File: src/rtl/tile_loop_pkg.sv
// tile_loop_pkg: shared types and phase-length helpers for the tile loop controller.
//   state_e    - controller FSM state encoding
//   wload_len  - cycles spent loading one ARR x ARR weight tile
//   drain_len  - cycles from end of feed until the last adder enable has fallen
//   wback_len  - cycles spent writing back one ARR-row result tile
package tile_loop_pkg;

    typedef enum logic [3:0] {
        StIdle,
        StCheck,
        StWload,
        StFeed,
        StDrain,
        StWback,
        StNext,
        StDoneHi,
        StDoneWait
    } state_e;

    function automatic int unsigned wload_len(int unsigned arr);
        return arr * arr;
    endfunction

    function automatic int unsigned drain_len(int unsigned arr, int unsigned pipe_lat);
        return arr + pipe_lat - 1;
    endfunction

    function automatic int unsigned wback_len(int unsigned arr);
        return arr;
    endfunction

endpackage

File: src/rtl/tile_idx_cnt.sv
// tile_idx_cnt: triple nested tile index counter, h innermost, then i, then j.
// Ports:
//   clk, rst          - clock, synchronous active-high reset
//   clear             - force all indices to 0
//   step              - advance to the next (h, i, j) tile
//   m_cnt/n_cnt/k_cnt - tile counts (must be non-zero while stepping)
//   i_idx/j_idx/h_idx - current indices
//   last              - current indices are the final tile of the job
module tile_idx_cnt #(
    parameter int unsigned DIM_W = 8
) (
    input  logic             clk,
    input  logic             rst,
    input  logic             clear,
    input  logic             step,
    input  logic [DIM_W-1:0] m_cnt,
    input  logic [DIM_W-1:0] n_cnt,
    input  logic [DIM_W-1:0] k_cnt,
    output logic [DIM_W-1:0] i_idx,
    output logic [DIM_W-1:0] j_idx,
    output logic [DIM_W-1:0] h_idx,
    output logic             last
);

    logic [DIM_W-1:0] i_q, j_q, h_q;
    logic             h_wrap, i_wrap, j_wrap;

    // Compare against count-1 rather than idx+1 == count so an all-ones count never overflows.
    assign h_wrap = (h_q == k_cnt - 1'b1);
    assign i_wrap = (i_q == m_cnt - 1'b1);
    assign j_wrap = (j_q == n_cnt - 1'b1);

    always_ff @(posedge clk) begin
        if (rst || clear) begin
            i_q <= '0;
            j_q <= '0;
            h_q <= '0;
        end else if (step) begin
            if (h_wrap) begin
                h_q <= '0;
                if (i_wrap) begin
                    i_q <= '0;
                    j_q <= j_wrap ? '0 : j_q + 1'b1;
                end else begin
                    i_q <= i_q + 1'b1;
                end
            end else begin
                h_q <= h_q + 1'b1;
            end
        end
    end

    assign i_idx = i_q;
    assign j_idx = j_q;
    assign h_idx = h_q;
    assign last  = h_wrap && i_wrap && j_wrap;

endmodule

File: src/rtl/tile_loop_ctrl.sv
// tile_loop_ctrl: sequences a tiled matrix job over an ARR x ARR systolic array.
// Per (i, j, h) tile: load weights, feed activations, drain the PE pipeline;
// after the last h of an (i, j) pair the result tile is written back.
// Ports:
//   clk, rst                  - clock, synchronous active-high reset
//   start                     - job request (level), ignored while a job runs
//   m_tiles/n_tiles/k_tiles   - tile counts, latched on an accepted start
//   err_found                 - external configuration error, sampled in CHECK
//   done, busy, err           - job complete, job active, sticky error
//   i_idx/j_idx/h_idx         - current tile indices
//   w_vld, w_row, wshift      - weight-row load strobe, row select, column shift
//   a_vld                     - activation feed strobe
//   pe_en, mul_en, adder_en   - per-column wavefront enables
//   o_vld, o_row              - result write strobe and row select
//   cyc_cnt                   - busy cycle counter, only with TILE_LOOP_CTRL_PERF_EN defined
// All strobes and enables are flops loaded from the next state, so they assert in
// the first cycle of their state.
module tile_loop_ctrl
    import tile_loop_pkg::*;
#(
    parameter int unsigned ARR      = 4,
    parameter int unsigned DIM_W    = 8,
    parameter int unsigned PIPE_LAT = 3
) (
    input  logic                    clk,
    input  logic                    rst,
    input  logic                    start,
    input  logic [DIM_W-1:0]        m_tiles,
    input  logic [DIM_W-1:0]        n_tiles,
    input  logic [DIM_W-1:0]        k_tiles,
    input  logic                    err_found,
    output logic                    done,
    output logic                    busy,
    output logic                    err,
    output logic [DIM_W-1:0]        i_idx,
    output logic [DIM_W-1:0]        j_idx,
    output logic [DIM_W-1:0]        h_idx,
    output logic                    w_vld,
    output logic [$clog2(ARR)-1:0]  w_row,
    output logic                    wshift,
    output logic                    a_vld,
    output logic [ARR-1:0]          pe_en,
    output logic [ARR-1:0]          mul_en,
    output logic [ARR-1:0]          adder_en,
    output logic                    o_vld,
    output logic [$clog2(ARR)-1:0]  o_row
`ifdef TILE_LOOP_CTRL_PERF_EN
    ,
    output logic [31:0]             cyc_cnt
`endif
);

    localparam int unsigned RW       = $clog2(ARR);
    localparam int unsigned WloadLen = wload_len(ARR);
    localparam int unsigned DrainLen = drain_len(ARR, PIPE_LAT);
    localparam int unsigned WbackLen = wback_len(ARR);
    localparam int unsigned CntW     = $clog2(WloadLen + DrainLen + 1);
    localparam int unsigned AddDly   = PIPE_LAT - 1;

    state_e            state_q, state_d;
    logic [CntW-1:0]   cnt_q, cnt_d;
    logic [RW-1:0]     row_q, row_d;
    logic [DIM_W-1:0]  m_q, n_q, k_q;
    logic              accept, cfg_bad, idx_clear, idx_step, idx_last, h_last, timed;
    logic              done_q, busy_q, err_q, w_vld_q, wshift_q, a_vld_q, o_vld_q;
    logic [RW-1:0]     w_row_q, o_row_q;
    logic [ARR-1:0]    pe_en_q, mul_en_q;

    tile_idx_cnt #(
        .DIM_W(DIM_W)
    ) u_idx (
        .clk  (clk),
        .rst  (rst),
        .clear(idx_clear),
        .step (idx_step),
        .m_cnt(m_q),
        .n_cnt(n_q),
        .k_cnt(k_q),
        .i_idx(i_idx),
        .j_idx(j_idx),
        .h_idx(h_idx),
        .last (idx_last)
    );

    assign h_last  = (h_idx == k_q - 1'b1);
    assign cfg_bad = err_found || (m_q == '0) || (n_q == '0) || (k_q == '0);

    always_comb begin
        state_d   = state_q;
        accept    = 1'b0;
        idx_clear = 1'b0;
        idx_step  = 1'b0;
        unique case (state_q)
            StIdle: begin
                if (start) begin
                    accept  = 1'b1;
                    state_d = StCheck;
                end
            end
            StCheck: begin
                idx_clear = !cfg_bad;
                state_d   = cfg_bad ? StDoneHi : StWload;
            end
            StWload: if (cnt_q == CntW'(WloadLen - 1)) state_d = StFeed;
            StFeed:  if (cnt_q == CntW'(ARR - 1))      state_d = StDrain;
            StDrain: if (cnt_q == CntW'(DrainLen - 1)) state_d = h_last ? StWback : StNext;
            StWback: if (cnt_q == CntW'(WbackLen - 1)) state_d = StNext;
            StNext: begin
                if (idx_last) begin
                    state_d = StDoneHi;
                end else begin
                    idx_step = 1'b1;
                    state_d  = StWload;
                end
            end
            StDoneHi:   state_d = StDoneWait;
            StDoneWait: if (!start) state_d = StIdle;
            default:    state_d = StIdle;
        endcase

        // Phase counters restart on every state entry; row_d tracks cnt_d mod ARR.
        timed = (state_d inside {StWload, StFeed, StDrain, StWback});
        if (!timed || (state_d != state_q)) begin
            cnt_d = '0;
            row_d = '0;
        end else begin
            cnt_d = cnt_q + 1'b1;
            row_d = (row_q == RW'(ARR - 1)) ? '0 : row_q + 1'b1;
        end
    end

    always_ff @(posedge clk) begin
        if (rst) begin
            state_q  <= StIdle;
            cnt_q    <= '0;
            row_q    <= '0;
            m_q      <= '0;
            n_q      <= '0;
            k_q      <= '0;
            done_q   <= 1'b0;
            busy_q   <= 1'b0;
            err_q    <= 1'b0;
            w_vld_q  <= 1'b0;
            w_row_q  <= '0;
            wshift_q <= 1'b0;
            a_vld_q  <= 1'b0;
            o_vld_q  <= 1'b0;
            o_row_q  <= '0;
            pe_en_q  <= '0;
            mul_en_q <= '0;
        end else begin
            state_q <= state_d;
            cnt_q   <= cnt_d;
            row_q   <= row_d;
            if (accept) begin
                m_q <= m_tiles;
                n_q <= n_tiles;
                k_q <= k_tiles;
            end
            if (accept) begin
                err_q <= 1'b0;
            end else if ((state_q == StCheck) && cfg_bad) begin
                err_q <= 1'b1;
            end
            done_q   <= (state_d inside {StDoneHi, StDoneWait});
            busy_q   <= !(state_d inside {StIdle, StDoneHi, StDoneWait});
            w_vld_q  <= (state_d == StWload);
            w_row_q  <= (state_d == StWload) ? row_d : '0;
            wshift_q <= (state_d == StWload) && (row_d == RW'(ARR - 1));
            a_vld_q  <= (state_d == StFeed);
            o_vld_q  <= (state_d == StWback);
            o_row_q  <= (state_d == StWback) ? row_d : '0;
            // Column c sees the feed window c cycles later: a diagonal wavefront.
            pe_en_q  <= {pe_en_q[ARR-2:0], (state_d == StFeed)};
            mul_en_q <= pe_en_q;
        end
    end

    generate
        if (AddDly == 0) begin : g_add_direct
            assign adder_en = pe_en_q;
        end else begin : g_add_dly
            logic [ARR-1:0] dly_q [AddDly];
            always_ff @(posedge clk) begin
                if (rst) begin
                    for (int unsigned s = 0; s < AddDly; s++) dly_q[s] <= '0;
                end else begin
                    dly_q[0] <= pe_en_q;
                    for (int unsigned s = 1; s < AddDly; s++) dly_q[s] <= dly_q[s-1];
                end
            end
            assign adder_en = dly_q[AddDly-1];
        end
    endgenerate

`ifdef TILE_LOOP_CTRL_PERF_EN
    logic [31:0] cyc_q;
    always_ff @(posedge clk) begin
        if (rst || accept) begin
            cyc_q <= '0;
        end else if (busy_q && (cyc_q != '1)) begin
            cyc_q <= cyc_q + 1'b1;
        end
    end
    assign cyc_cnt = cyc_q;
`endif

    assign done   = done_q;
    assign busy   = busy_q;
    assign err    = err_q;
    assign w_vld  = w_vld_q;
    assign w_row  = w_row_q;
    assign wshift = wshift_q;
    assign a_vld  = a_vld_q;
    assign pe_en  = pe_en_q;
    assign mul_en = mul_en_q;
    assign o_vld  = o_vld_q;
    assign o_row  = o_row_q;

endmodule

File: config.mk
export PLATFORM = ihp-sg13g2
export DESIGN_NAME = tile_loop_ctrl
export DESIGN_NICKNAME = d
export VERILOG_FILES = /design/src/rtl/tile_loop_pkg.sv /design/src/rtl/tile_idx_cnt.sv /design/src/rtl/tile_loop_ctrl.sv
export SDC_FILE = /design/constraint.sdc
export NUM_CORES = 1
export LEC_CHECK = 0
export BUFFER_PORTS_ARGS = -buffer_cell sg13g2_buf_2
export CAP_MARGIN = 10
export CORE_UTILIZATION = 62
export DETAILED_ROUTE_END_ITERATION = 16
export PLACE_DENSITY = 0.95
export SLEW_MARGIN = 20
export SYNTH_ARGS = -nofsm -noshare
export SYNTH_HDL_FRONTEND = slang
export SYNTH_SLANG_ARGS = --single-unit
File: constraint.sdc
create_clock -name clk -period 6.35 [get_ports clk]
set_clock_uncertainty 0.2 [all_clocks]
set_input_delay 1.27 -clock clk [delete_from_list [all_inputs] [get_ports clk]]
set_output_delay 1.27 -clock clk [all_outputs]
set_load 0.005 [all_outputs]
* Word level (Yosys, flattened, before mapping)
Memory sizes are Yosys's and may differ from the RTL's.
Index checks and enable logic that the tools add are counted.
** Word-level totals
- Memories kept :: 1
- Input bits :: 28
- Register bits :: 78
- Logic and storage cells :: 107
- RAM bits :: 8
** Memories
- g_add_dly.dly_q :: depth 2, width 4, rd ports 2, clocked after memory_dff 0, wr ports 2, RTL line tile_loop_ctrl.sv:183 : logic [ARR-1:0] dly_q [AddDly];
** Cells by class
- Add/sub/neg operators :: 8
- Reductions and logical operators :: 26
- Multiplexer cells :: 25
- Eq/ne operators :: 23
- Bitwise gates (word level) :: 4
** Operators by type and width (number)
- $pmux W4 S9 :: 1
- $mux W4 :: 8
- $eq A4 B3 Y1 const B :: 7
- $add A8 B1 Y8 const B :: 3
- $eq A8 B8 Y1 :: 3
- $logic_not A8 Y1 :: 3
- $mux W8 :: 3
- $sub A8 B1 Y8 const B :: 3
- $eq A4 B2 Y1 const B :: 4
- $eq A4 B4 Y1 const B :: 2
- $logic_not A4 Y1 :: 2
- $mux W1 :: 8
- $reduce_or A2 Y1 :: 4
- $mux W2 :: 3
- $mux W3 :: 2
- $add A5 B1 Y5 const B :: 1
- $eq A5 B2 Y1 const B :: 1
- $eq A5 B3 Y1 const B :: 1
- $eq A5 B4 Y1 const B :: 1
- $logic_or A1 B1 Y1 :: 5
- $eq A2 B2 Y1 const B :: 2
- $eq A4 B1 Y1 const B :: 1
- $logic_and A1 B1 Y1 :: 4
- $ne A4 B4 Y1 :: 1
- other kinds (9) :: 13

* Depth between registers and ports, before layout
Gate-level depths: netlist of the first run.
- Depth after elaboration :: 13
- Depth in mapped cells :: 12

* Cells and area by module
Synthesis of the first run repeated with hierarchy kept, for this count alone.
** Second synthesis, totals
- Cells, all modules :: 560
- Area, all modules :: 8494.7 µm²
** By module, submodules not included
- tile_loop_ctrl :: cells an instance 285, seq. area each 2498.4 µm², area an instance 4791.8 µm², instances 1
- tile_idx_cnt :: cells an instance 275, seq. area each 1175.7 µm², area an instance 3702.9 µm², instances 1

* Worst setup path after synthesis of the first run
OpenSTA, ideal clock, no wires.
- Path type :: input-to-reg
- Start :: input err_found
- End :: register o_row_q[1] (netlist: o_row[1])
- Cell stages on the path :: 8
- Data required time :: 6.010 ns
- Path buffers :: 1
- Data arrival time :: 2.193 ns
- Path slack :: 3.817 ns
- Path through :: inv_1 nand4_1 a21o_1 a21o_1 buf_1 a21oi_1 a21oi_2 nor4_1
** Between the ends
- Cells in the longest elaborated chain, start to end :: 10
- Elaborated cells on any way between the ends :: 16
- Those cells by class :: 5 x eq/ne; 3 x mux; 1 x bitwise; 7 x reduce/logical
** Ends and longest elaborated chain
- start, declared :: RTL line tile_loop_ctrl.sv:31 : input logic err_found,
- $logic_or A1 B1 Y1 (*) (3 in series) :: RTL line tile_loop_ctrl.sv:86 : assign cfg_bad = err_found || (m_q == '0) || (n_q == '0) || (k_q == '0);
- $mux W3 (*) :: RTL line tile_loop_ctrl.sv:102 : state_d = cfg_bad ? StDoneHi : StWload;
- $pmux W4 S9 (*) :: RTL line tile_loop_ctrl.sv:93 : unique case (state_q)
- $eq A4 B2 Y1, or another cell as far along :: RTL line tile_loop_ctrl.sv:122 : timed = (state_d inside {StWload, StFeed, StDrain, StWback});
- $reduce_bool A4 Y1 :: RTL line tile_loop_ctrl.sv:122
- $logic_not A1 Y1 :: RTL line tile_loop_ctrl.sv:123 : if (!timed || (state_d != state_q)) begin
- $logic_or A1 B1 Y1 :: RTL line tile_loop_ctrl.sv:123
- $mux W2 :: RTL line tile_loop_ctrl.sv:123
- end signal, assigned :: RTL line tile_loop_ctrl.sv:172 : o_row_q <= (state_d == StWback) ? row_d : '0;
- end, declared :: RTL line tile_loop_ctrl.sv:66 : logic [RW-1:0] w_row_q, o_row_q;
Mark *: on every way between the ends. The rest lies on a longest branch, timed or not.
A chain may end at the register's enable or synchronous reset.

* Final worst setup path of the first run
- Start :: register n_q[1]
- End :: register cnt_q[1]
** Between the ends
- Cells in the longest elaborated chain, start to end :: 10
- Elaborated cells on any way between the ends :: 18
- Those cells by class :: 1 x add/sub; 6 x eq/ne; 3 x mux; 8 x reduce/logical
** Ends and longest elaborated chain
- start, declared :: RTL line tile_loop_ctrl.sv:63 : logic [DIM_W-1:0] m_q, n_q, k_q;
- start signal, assigned :: RTL line tile_loop_ctrl.sv:157 : n_q <= n_tiles;
- $sub A8 B1 Y8 or $logic_not A8 Y1 (tied branches) :: RTL line tile_idx_cnt.sv:31, tile_loop_ctrl.sv:86
- $eq A8 B8 Y1 or $logic_or A1 B1 Y1 (tied branches) :: RTL line tile_idx_cnt.sv:31, tile_loop_ctrl.sv:86
- $logic_and A1 B1 Y1 or $logic_or A1 B1 Y1 (tied branches) :: RTL line tile_idx_cnt.sv:56, tile_loop_ctrl.sv:86
- $mux W3, on equally long branches :: RTL line tile_loop_ctrl.sv:109, tile_loop_ctrl.sv:102
- $pmux W4 S9 (*) :: RTL line tile_loop_ctrl.sv:93
- $eq A4 B2 Y1 or $eq A4 B3 Y1 (tied branches) :: RTL line tile_loop_ctrl.sv:122
- $reduce_bool A4 Y1 :: RTL line tile_loop_ctrl.sv:122
- $logic_not A1 Y1 :: RTL line tile_loop_ctrl.sv:123
- $logic_or A1 B1 Y1 (*) :: RTL line tile_loop_ctrl.sv:123
- $reduce_or A2 Y1 (no source line) (*)
- end signal, assigned :: RTL line tile_loop_ctrl.sv:153 : cnt_q <= cnt_d;
- end, declared :: RTL line tile_loop_ctrl.sv:61 : logic [CntW-1:0] cnt_q, cnt_d;
Marks and branches as above.

==> results.tsv, run 1 <==
metric	value	unit
Mapped Area	7949	um2
Worst Tran Pin Value	0.4556	ns
main combinational cell family by area after synthesis	simple AND/OR/NAND/NOR gates	
DR vias	3972	
CP most frequent cell	nor4_2	
antenna violations before repair	0	
Int Power	1.064	mW
Clock Power Share	21.7	%
Synth Register Bits	75	
peak supply drop	2.016	mV
drt total wl	15470	um
CTS tree	done	
Die Area	21970	um2
CP Launch Point	n_q[1]$_SDFFE_PP0P_	
Metal3 routed WL	6176	um
Slew Viols, Final	0	
cts hold-fix bufs	0	
mux share of post-synthesis cell area	1.141	%
post-synthesis compound-gate area fraction	11.20	%
max-fanout violation count	1	
R2R Setup Slk	3.56	ns
share of post-route cells with drive strength above 1	15.37	%
gpl congestion	0.5313	
Slew HR	81.83	%
RR Endpoint	cnt_q[1]$_SDFF_PP0_	
CP arrival	2.76	ns
diode count	0	
Switching Power	0.3944	mW
drt initial violations	351	
P&R area growth vs syn	17.60	%
sequential area share after synthesis	46.22	%
io pins	75	
switching share of total power	27.03	%
Comb pwr share	25.9	%
number of setup buffers added after CTS	0	
Metal4 WL	1043	um
row count	29	
fin util	75.60	%
count leader, synth	dfrbpq_1	
critical path startpoint category	flip-flop	
# placed instances	635	
Clock Pin Slew Worst Setup and Hold Paths	0.03	ns
Critical path destination	cnt_q[1]$_SDFF_PP0_	
Hold Fails Final Rpt	0	
CTS root buf	buf_4	
Max stage delay cell, worst path	nand4_1	
ys flop type	dfrbpq_1	
hpwl dp	12220	um
TritonCTS Buffers	17	
post-layout min period	2.788	ns
Leak	237.3	nW
clock tree buffer depth	2	
Non-Filler Instances	657	
YS warnings	1	
CTS resizes	0	
wire length on Metal2	8246	um
post-synth top area share	46.22	%
status	complete, but fails checks	
wire length per cell	23.54	um
top post-synthesis cells by count	dfrbpq_1 (75), nand2_1 (70), a21oi_1 (44)	
# Taps	0	
Final Setup Violations	0	
core area	12370	um2
max cap viols	0	
vias in the first global route	3883	
DR DRC count	0	
fin nets	682	
Synth area leaders	dfrbpq_1 (46%), nand2_1 (6.4%), a21oi_1 (5.0%), xnor2_1 (4.9%), buf_1 (3.8%)	
CP max FO	7	
Post-Syn Instances	515	
Max Fclk	0.3587	GHz
largest area contributor in the synthesized netlist	dfrbpq_1	
Starting Density	64.28	%
final instance area	9348	um2
Simple-Gate Fraction of Synth Area	28.92	%
DRT Pass-1 Iters	4	
final hold slack	0.08216	ns
Post-DP Area	8929	um2
Total Power	1.459	mW
sequential fraction of design power	52.3	%
post-route setup slack	3.562	ns
Hold Crit Class	reg2reg	
chip width	148.2	um
failing checks	fanout limit	
Crit. End Element	flip-flop	
dpl ws	3.463	ns
post-synthesis xor/xnor area fraction	6.574	%
gr usage total	9.784	%
largest net degree at the start of global routing	17	
cells along the critical path	nor4_2 > and2_1 > mux2_1 > a221oi_1 > nand4_1 > o21ai_1 > a22oi_1 > nor4_2	
Pwr Density	156.1	nW/um2
Fin Setup TNS	0	ns
input/output buffers	74	
clock latency on the worst-skew pair	0.33	ns
RSZ-0062 raised after global routing	false	
critical path class	reg2reg	
number of distinct library cells after synthesis	31	
GRT Residual Overflow	0	
Synth Area per Inst	15.43	um2
htree depth	4	
CTS Sinks	75	
max incr delay on CP	0.47	ns
WP data required	6.33	ns
die height	148.2	um
Via density	6.046	
first-pass GRT wire length	24880	um
Routed Antenna Nets	0	
final period utilization	43.90	%
cells on worst reg2reg path	8	
reg2reg start	n_q[1]$_SDFFE_PP0P_	
## kinds of logic after synthesis
logic type                Yosys count
DFF                                75
xor gates and xnor gates           36
and+or+nand+nor                   243
muxes                               5
buffers and inverters              65
AOI/OAI and AO/OA                  90
other                               1
## power groups by stage
stage | logic (mW) | registers, mW | clock network (mW)
finish | 0.378 | 0.764 | 0.317
detailed placement | 0.370 | 0.769 | 0
global placement | 0.347 | 0.766 | 0
floorplan | 0.304 | 0.746 | 0
global route | 0.417 | 0.771 | 0.340
CTS | 0.373 | 0.764 | 0.321
## flip-flops by register name, summed over array words and instances (netlist names), 4 cells and up
name / cells
state_q: 4
u_idx.h_idx: 8
n_q: 8
k_q: 8
u_idx.i_idx: 8
m_q: 8
cnt_q: 5
u_idx.j_idx: 8
## per-layer routing
layer / part of all wire [%] / global-route usage (%)
Metal2: 53 / 26.97
Metal4: 6.7 / 0.2519
Metal5: 0 / 0
Metal3: 40 / 13.53
## critical path: cells and delay by family, from the launching register on
| family | cells | cell delay, ns |
|---|---|---|
| mux | 1 | 0.17 |
| simple gates | 4 | 1.09 |
| compound gates | 3 | 0.94 |
| flops | 1 | 0.24 |
## cell type report
type                       instances  area [um2]
clock buffer                      17       391.9
inverter                          18       97.98
fill                             550        3017
sequential                        75        3674
multi-input combinational        374        3803
timing repair buffer              93       809.2
clock inverter                     5       27.22
tie                               75       544.3
## placed cells by master, fill, tap and decap left out, types with 15 or more instances in the layout
master    instances
nand2_1          70
nor3_1           17
o21ai_1          26
or3_1            15
nand3_1          20
nor2b_1          19
buf_1            19
buf_8            16
a21oi_1          44
nor2_1           31
buf_2            74
dfrbpq_1         75
inv_1            23
tiehi            75
xnor2_1          27
## how the worst min path moves through the flow
stage | from | to | slack (ns) | cells after the start
after global routing | g_add_dly.dly_q[0][6]$_SDFF_PP0_ | g_add_dly.dly_q[0][7]$_SDFF_PP0_ | 0.1 | 1
after CTS | g_add_dly.dly_q[0][6]$_SDFF_PP0_ | g_add_dly.dly_q[0][7]$_SDFF_PP0_ | 0.09 | 1
final | g_add_dly.dly_q[0][6]$_SDFF_PP0_ | g_add_dly.dly_q[0][7]$_SDFF_PP0_ | 0.08 | 1
after detailed placement | g_add_dly.dly_q[0][6]$_SDFF_PP0_ | g_add_dly.dly_q[0][7]$_SDFF_PP0_ | 0.08 | 1
after global placement | g_add_dly.dly_q[0][6]$_SDFF_PP0_ | g_add_dly.dly_q[0][7]$_SDFF_PP0_ | 0.07 | 1
after floorplan | row_q[1]$_SDFF_PP0_ | wshift$_SDFF_PP0_ | 0.07 | 2
No activity file was read; power rests on OpenSTA's default activity.
==> run 2, diff against run 1 <==
--- a/config.mk
+++ b/config.mk
@@ -5,11 +5,12 @@
 export SDC_FILE = /design/constraint.sdc
 export NUM_CORES = 1
 export LEC_CHECK = 0
+export ABC_AREA = 1
 export BUFFER_PORTS_ARGS = -buffer_cell sg13g2_buf_2
 export CAP_MARGIN = 10
-export CORE_UTILIZATION = 62
+export CORE_UTILIZATION = 52
 export DETAILED_ROUTE_END_ITERATION = 16
-export PLACE_DENSITY = 0.95
+export PLACE_DENSITY = 0.9
 export SLEW_MARGIN = 20
 export SYNTH_ARGS = -nofsm -noshare
 export SYNTH_HDL_FRONTEND = slang
==> constraint.sdc (replaced) <==
create_clock -name clk -period 2.2 [get_ports clk]
set_clock_uncertainty 0.2 [all_clocks]
set_input_delay 0.44 -clock clk [delete_from_list [all_inputs] [get_ports clk]]
set_output_delay 0.44 -clock clk [all_outputs]
set_load 0.005 [all_outputs]
==> run 2 against run 1 <==
Synthesized area decreased by 1.3%. Design area increased by 4.1%. Highest routed layer unchanged. Routed wire length decreased by 3.0%. Power grew to 3.3 times the previous value. Critical path type unchanged. Critical path depth rose by 8. Clock power rose to 2.9 times the previous value. Via count increased by 2.6%. Register-to-register slack lost 3.6 ns. Utilization down 9.9 points. The run still ends with fanout limit unresolved. Flip-flop and latch count did not move. Final cell count grew 15%. Count of clock-buffer cells in the layout stayed put.
==> results.tsv, run 2 <==
metric	value	unit	change
R2R Setup Slk	0.001	ns	was 3.56 ns
Pwr Density	495.3	nW/um2	was 156.1 nW/um2
RSZ-0062 raised after global routing	true		was false
core area	14810	um2	was 12370 um2
vias in the first global route	3859		was 3883
routing usage on Metal3	11.49	%	was 13.53%
peak supply drop	6.717	mV	was 2.016 mV
max-fanout violation count	1		unchanged
WP data required	2.20	ns	was 6.33 ns
Filler cells	785		was 550
Metal2 GRT Util	22.38	%	was 26.97%
Crit. End Element	flip-flop		unchanged
Final Setup Violations	0		unchanged
Synth area leaders	dfrbpq_1 (47%), nand2_1 (9.1%), xnor2_1 (5.6%), inv_1 (5.4%), a21oi_1 (5.2%)		was dfrbpq_1 (46%), nand2_1 (6.4%), a21oi_1 (5.0%), xnor2_1 (4.9%), buf_1 (3.8%)
drt total wl	15010	um	was 15470 um
Synth Area per Inst	14.01	um2	was 15.43 um2
status	complete, but fails checks		unchanged
P&R area growth vs syn	24.03	%	was 17.60%
GR Layer Usage Metal4	0.07357	%	was 0.2519%
critical path class	reg2reg		unchanged
max incr delay on CP	0.19	ns	was 0.47 ns
share of post-route cells with drive strength above 1	20.69	%	was 15.37%
Crit path depth	16		was 8
post-layout min period	2.199	ns	was 2.788 ns
input/output buffers	74		unchanged
Die Area	24910	um2	was 21970 um2
CP arrival	2.19	ns	was 2.76 ns
most frequent cells in the layout	nand2_1 (88), inv_1 (81), buf_2 (77)		was dfrbpq_1 (75), tiehi (75), buf_2 (74)
cells along the critical path	nor2_2 > nand3_1 > nor2_2 > nand3_1 > buf_1 > buf_1 > o21ai_1 > nand2b_1 > nand2_1 > nand3b_1 > nand2b_2 > nand2_2 > nand2_2 > nand3_1 > buf_4 > nor3_2		was nor4_2 > and2_1 > mux2_1 > a221oi_1 > nand4_1 > o21ai_1 > a22oi_1 > nor4_2
# Taps	0		unchanged
Hold Crit Class	in2reg		was reg2reg
worst path buffer plus inverter count	3		was 0
Slew HR	90.01	%	was 81.83%
Critical path destination	wshift$_SDFF_PP0_		was cnt_q[1]$_SDFF_PP0_
max cap viols	0		unchanged
TritonCTS Buffers	17		unchanged
Slew Viols, Final	0		unchanged
CTS tree	done		unchanged
CP max FO	7		unchanged
hpwl dp	11600	um	was 12220 um
GRT Residual Overflow	0		unchanged
Leak	359.6	nW	was 237.3 nW
fin nets	779		was 682
Synth Register Bits	75		unchanged
CTS root buf	buf_4		unchanged
post-synth top area share	46.84	%	was 46.22%
final hold slack	0.08200	ns	was 0.08216 ns
Hold Fails Final Rpt	0		unchanged
Max Fclk	0.4548	GHz	was 0.3587 GHz
clock latency on the worst-skew pair	0.33	ns	about the same
final period utilization	99.95	%	was 43.90%
CP Launch Point	k_q[1]$_SDFFE_PP0P_		was n_q[1]$_SDFFE_PP0P_
Routed Antenna Nets	0		unchanged
gpl congestion	0.5021		was 0.5313
Max stage delay cell, worst path	dfrbpq_2		was nand4_1
RR Endpoint	wshift$_SDFF_PP0_		was cnt_q[1]$_SDFF_PP0_
failing checks	fanout limit		unchanged
chip width	157.8	um	was 148.2 um
Via density	5.403		was 6.046
gr usage total	8.176	%	was 9.784%
Mapped Area	7844	um2	was 7949 um2
DRT Pass-1 Iters	4		unchanged
Post-Syn Instances	560		was 515
critical path startpoint category	flip-flop		unchanged
DR vias	4074		was 3972
DR DRC count	0		unchanged
CTS Sinks	75		unchanged
cts hold-fix bufs	0		unchanged
wire length per cell	19.90	um	was 23.54 um
clock tree buffer depth	2		unchanged
htree depth	4		unchanged
critical path's top delay family	simple AND/OR/NAND/NOR gates		unchanged
io pins	75		unchanged
largest area contributor in the synthesized netlist	dfrbpq_1		unchanged
row count	32		was 29
Starting Density	52.98	%	was 64.28%
fin util	65.71	%	was 75.60%
top post-synthesis cells by count	nand2_1 (98), inv_1 (78), dfrbpq_1 (75)		was dfrbpq_1 (75), nand2_1 (70), a21oi_1 (44)
antenna violations before repair	0		unchanged
sequential area share after synthesis	46.84	%	was 46.22%
reg2reg start	k_q[1]$_SDFFE_PP0P_		was n_q[1]$_SDFFE_PP0P_
diode count	0		unchanged
busiest grt layer	Metal2		unchanged
YS warnings	1		unchanged
CP most frequent cell	nand3_1		was nor4_2
Clock Pin Slew Worst Setup and Hold Paths	0.03	ns	about the same
drt initial violations	291		was 351
first-pass GRT wire length	23300	um	was 24880 um
number of distinct library cells after synthesis	27		was 31
most common cell after layout, fill and taps aside	nand2_1		
die height	157.8	um	was 148.2 um
ys flop type	dfrbpq_1		unchanged
count leader, synth	nand2_1		was dfrbpq_1
largest net degree at the start of global routing	17		unchanged
cells on worst reg2reg path	16		was 8
Worst Tran Pin Value	0.2504	ns	was 0.4556 ns
-- run 2: changes by cell type in the layout (fill, tap and decap cells not counted), moves of 12 or more --
cell	delta
inv_1	+58
nand2_2	+24
buf_1	+22
nand2_1	+18
nor2_2	+15
or3_1	-15
nor2_1	+14
nor3_2	+12
-- run 2: what timing repair did --
item | CTS | global route
gates resized for setup | 3 | 24
setup endpoints to repair | 12 | 37
pin swaps | 2 | 18
setup buffers | 3 | 19
-- run 2: per-layer routing --
layer | wire length, um | share of wire (%) | up-vias
Metal1 | - | - | 2161
Metal2 | 8526 | 57 | 1748
Metal3 | 5567 | 37 | 165
Metal4 | 913 | 6.1 | 0
Metal5 | 0 | 0 | -
-- run 2: how the worst min path moves through the flow --
stage                                     start                                to  slack, ns  cells past startpoint
2_1_floorplan  g_add_dly.dly_q[0][6]$_SDFF_PP0_  g_add_dly.dly_q[0][7]$_SDFF_PP0_       0.07                      1
3_5_place_dp   g_add_dly.dly_q[0][6]$_SDFF_PP0_  g_add_dly.dly_q[0][7]$_SDFF_PP0_       0.08                      1
3_3_place_gp                pe_en[1]$_SDFF_PP0_               pe_en[2]$_SDFF_PP0_       0.07                      1
4_1_cts                                     rst             state_q[1]$_SDFF_PP0_       0.07                      2
6_report                                    rst             state_q[1]$_SDFF_PP0_       0.08                      2
5_1_grt                                     rst             state_q[1]$_SDFF_PP0_       0.06                      2
-- run 2: cells by family (layout without fill, tap and decap cells) --
| kind of cell | after synthesis | in the layout | synth area share, % |
|---|---|---|---|
| xor gates and xnor gates | 33 | 33 | 6.107 |
| AOI/OAI and AO/OA | 83 | 83 | 9.739 |
| DFF | 75 | 75 | 46.84 |
| other | 1 | 75 | 0.09253 |
| buffers and inverters | 102 | 222 | 7.888 |
| and+or+nand+nor | 266 | 266 | 29.33 |
-- run 2: worst reg2reg max path, delay by kind of cell, from the launching register on --
kind / cells / stage delay [ns]
and+or+nand+nor: 12 / 1.30
buffers and inverters: 3 / 0.31
DFF: 1 / 0.19
AOI/OAI and AO/OA: 1 / 0.08
-- run 2: per-stage QoR --
step | total power [mW] | worst slack, ns | setup TNS, ns | std cells | area [um2]
final | 4.818 | 0.001126 | 0 | 754 | 9729
after global routing | 5.098 | -0.1356 | -1.513 | 754 | 9729
after CTS | 4.647 | 0.008586 | 0 | 735 | 9498
after detailed placement | 3.698 | -0.08038 | -0.5193 | 710 | 9048
after global placement | 3.617 | 0.07288 | 0 | 710 | 9048
after floorplan | 3.375 | 0.2088 | 0 | 634 | 8381
-- run 2: layout make-up --
| cell class | count | area, um2 | share of cell area (%) |
|---|---|---|---|
| repair buffers | 121 | 1040 | 10.69 |
| clock inverters | 5 | 27.22 | 0.2797 |
| tie cells | 75 | 544.3 | 5.595 |
| clock buffers | 17 | 391.9 | 4.028 |
| multi-input cells | 382 | 3609 | 37.09 |
| flip-flops and latches | 75 | 3681 | 37.84 |
| inverters | 79 | 435.5 | 4.476 |
-- run 2: where the power goes --
group,switching (mW),total (mW),internal (mW)
Sequential,0.108,2.29,2.18
Clock,0.364,0.919,0.554
Combinational,0.965,1.61,0.644
Total,1.44,4.82,3.38
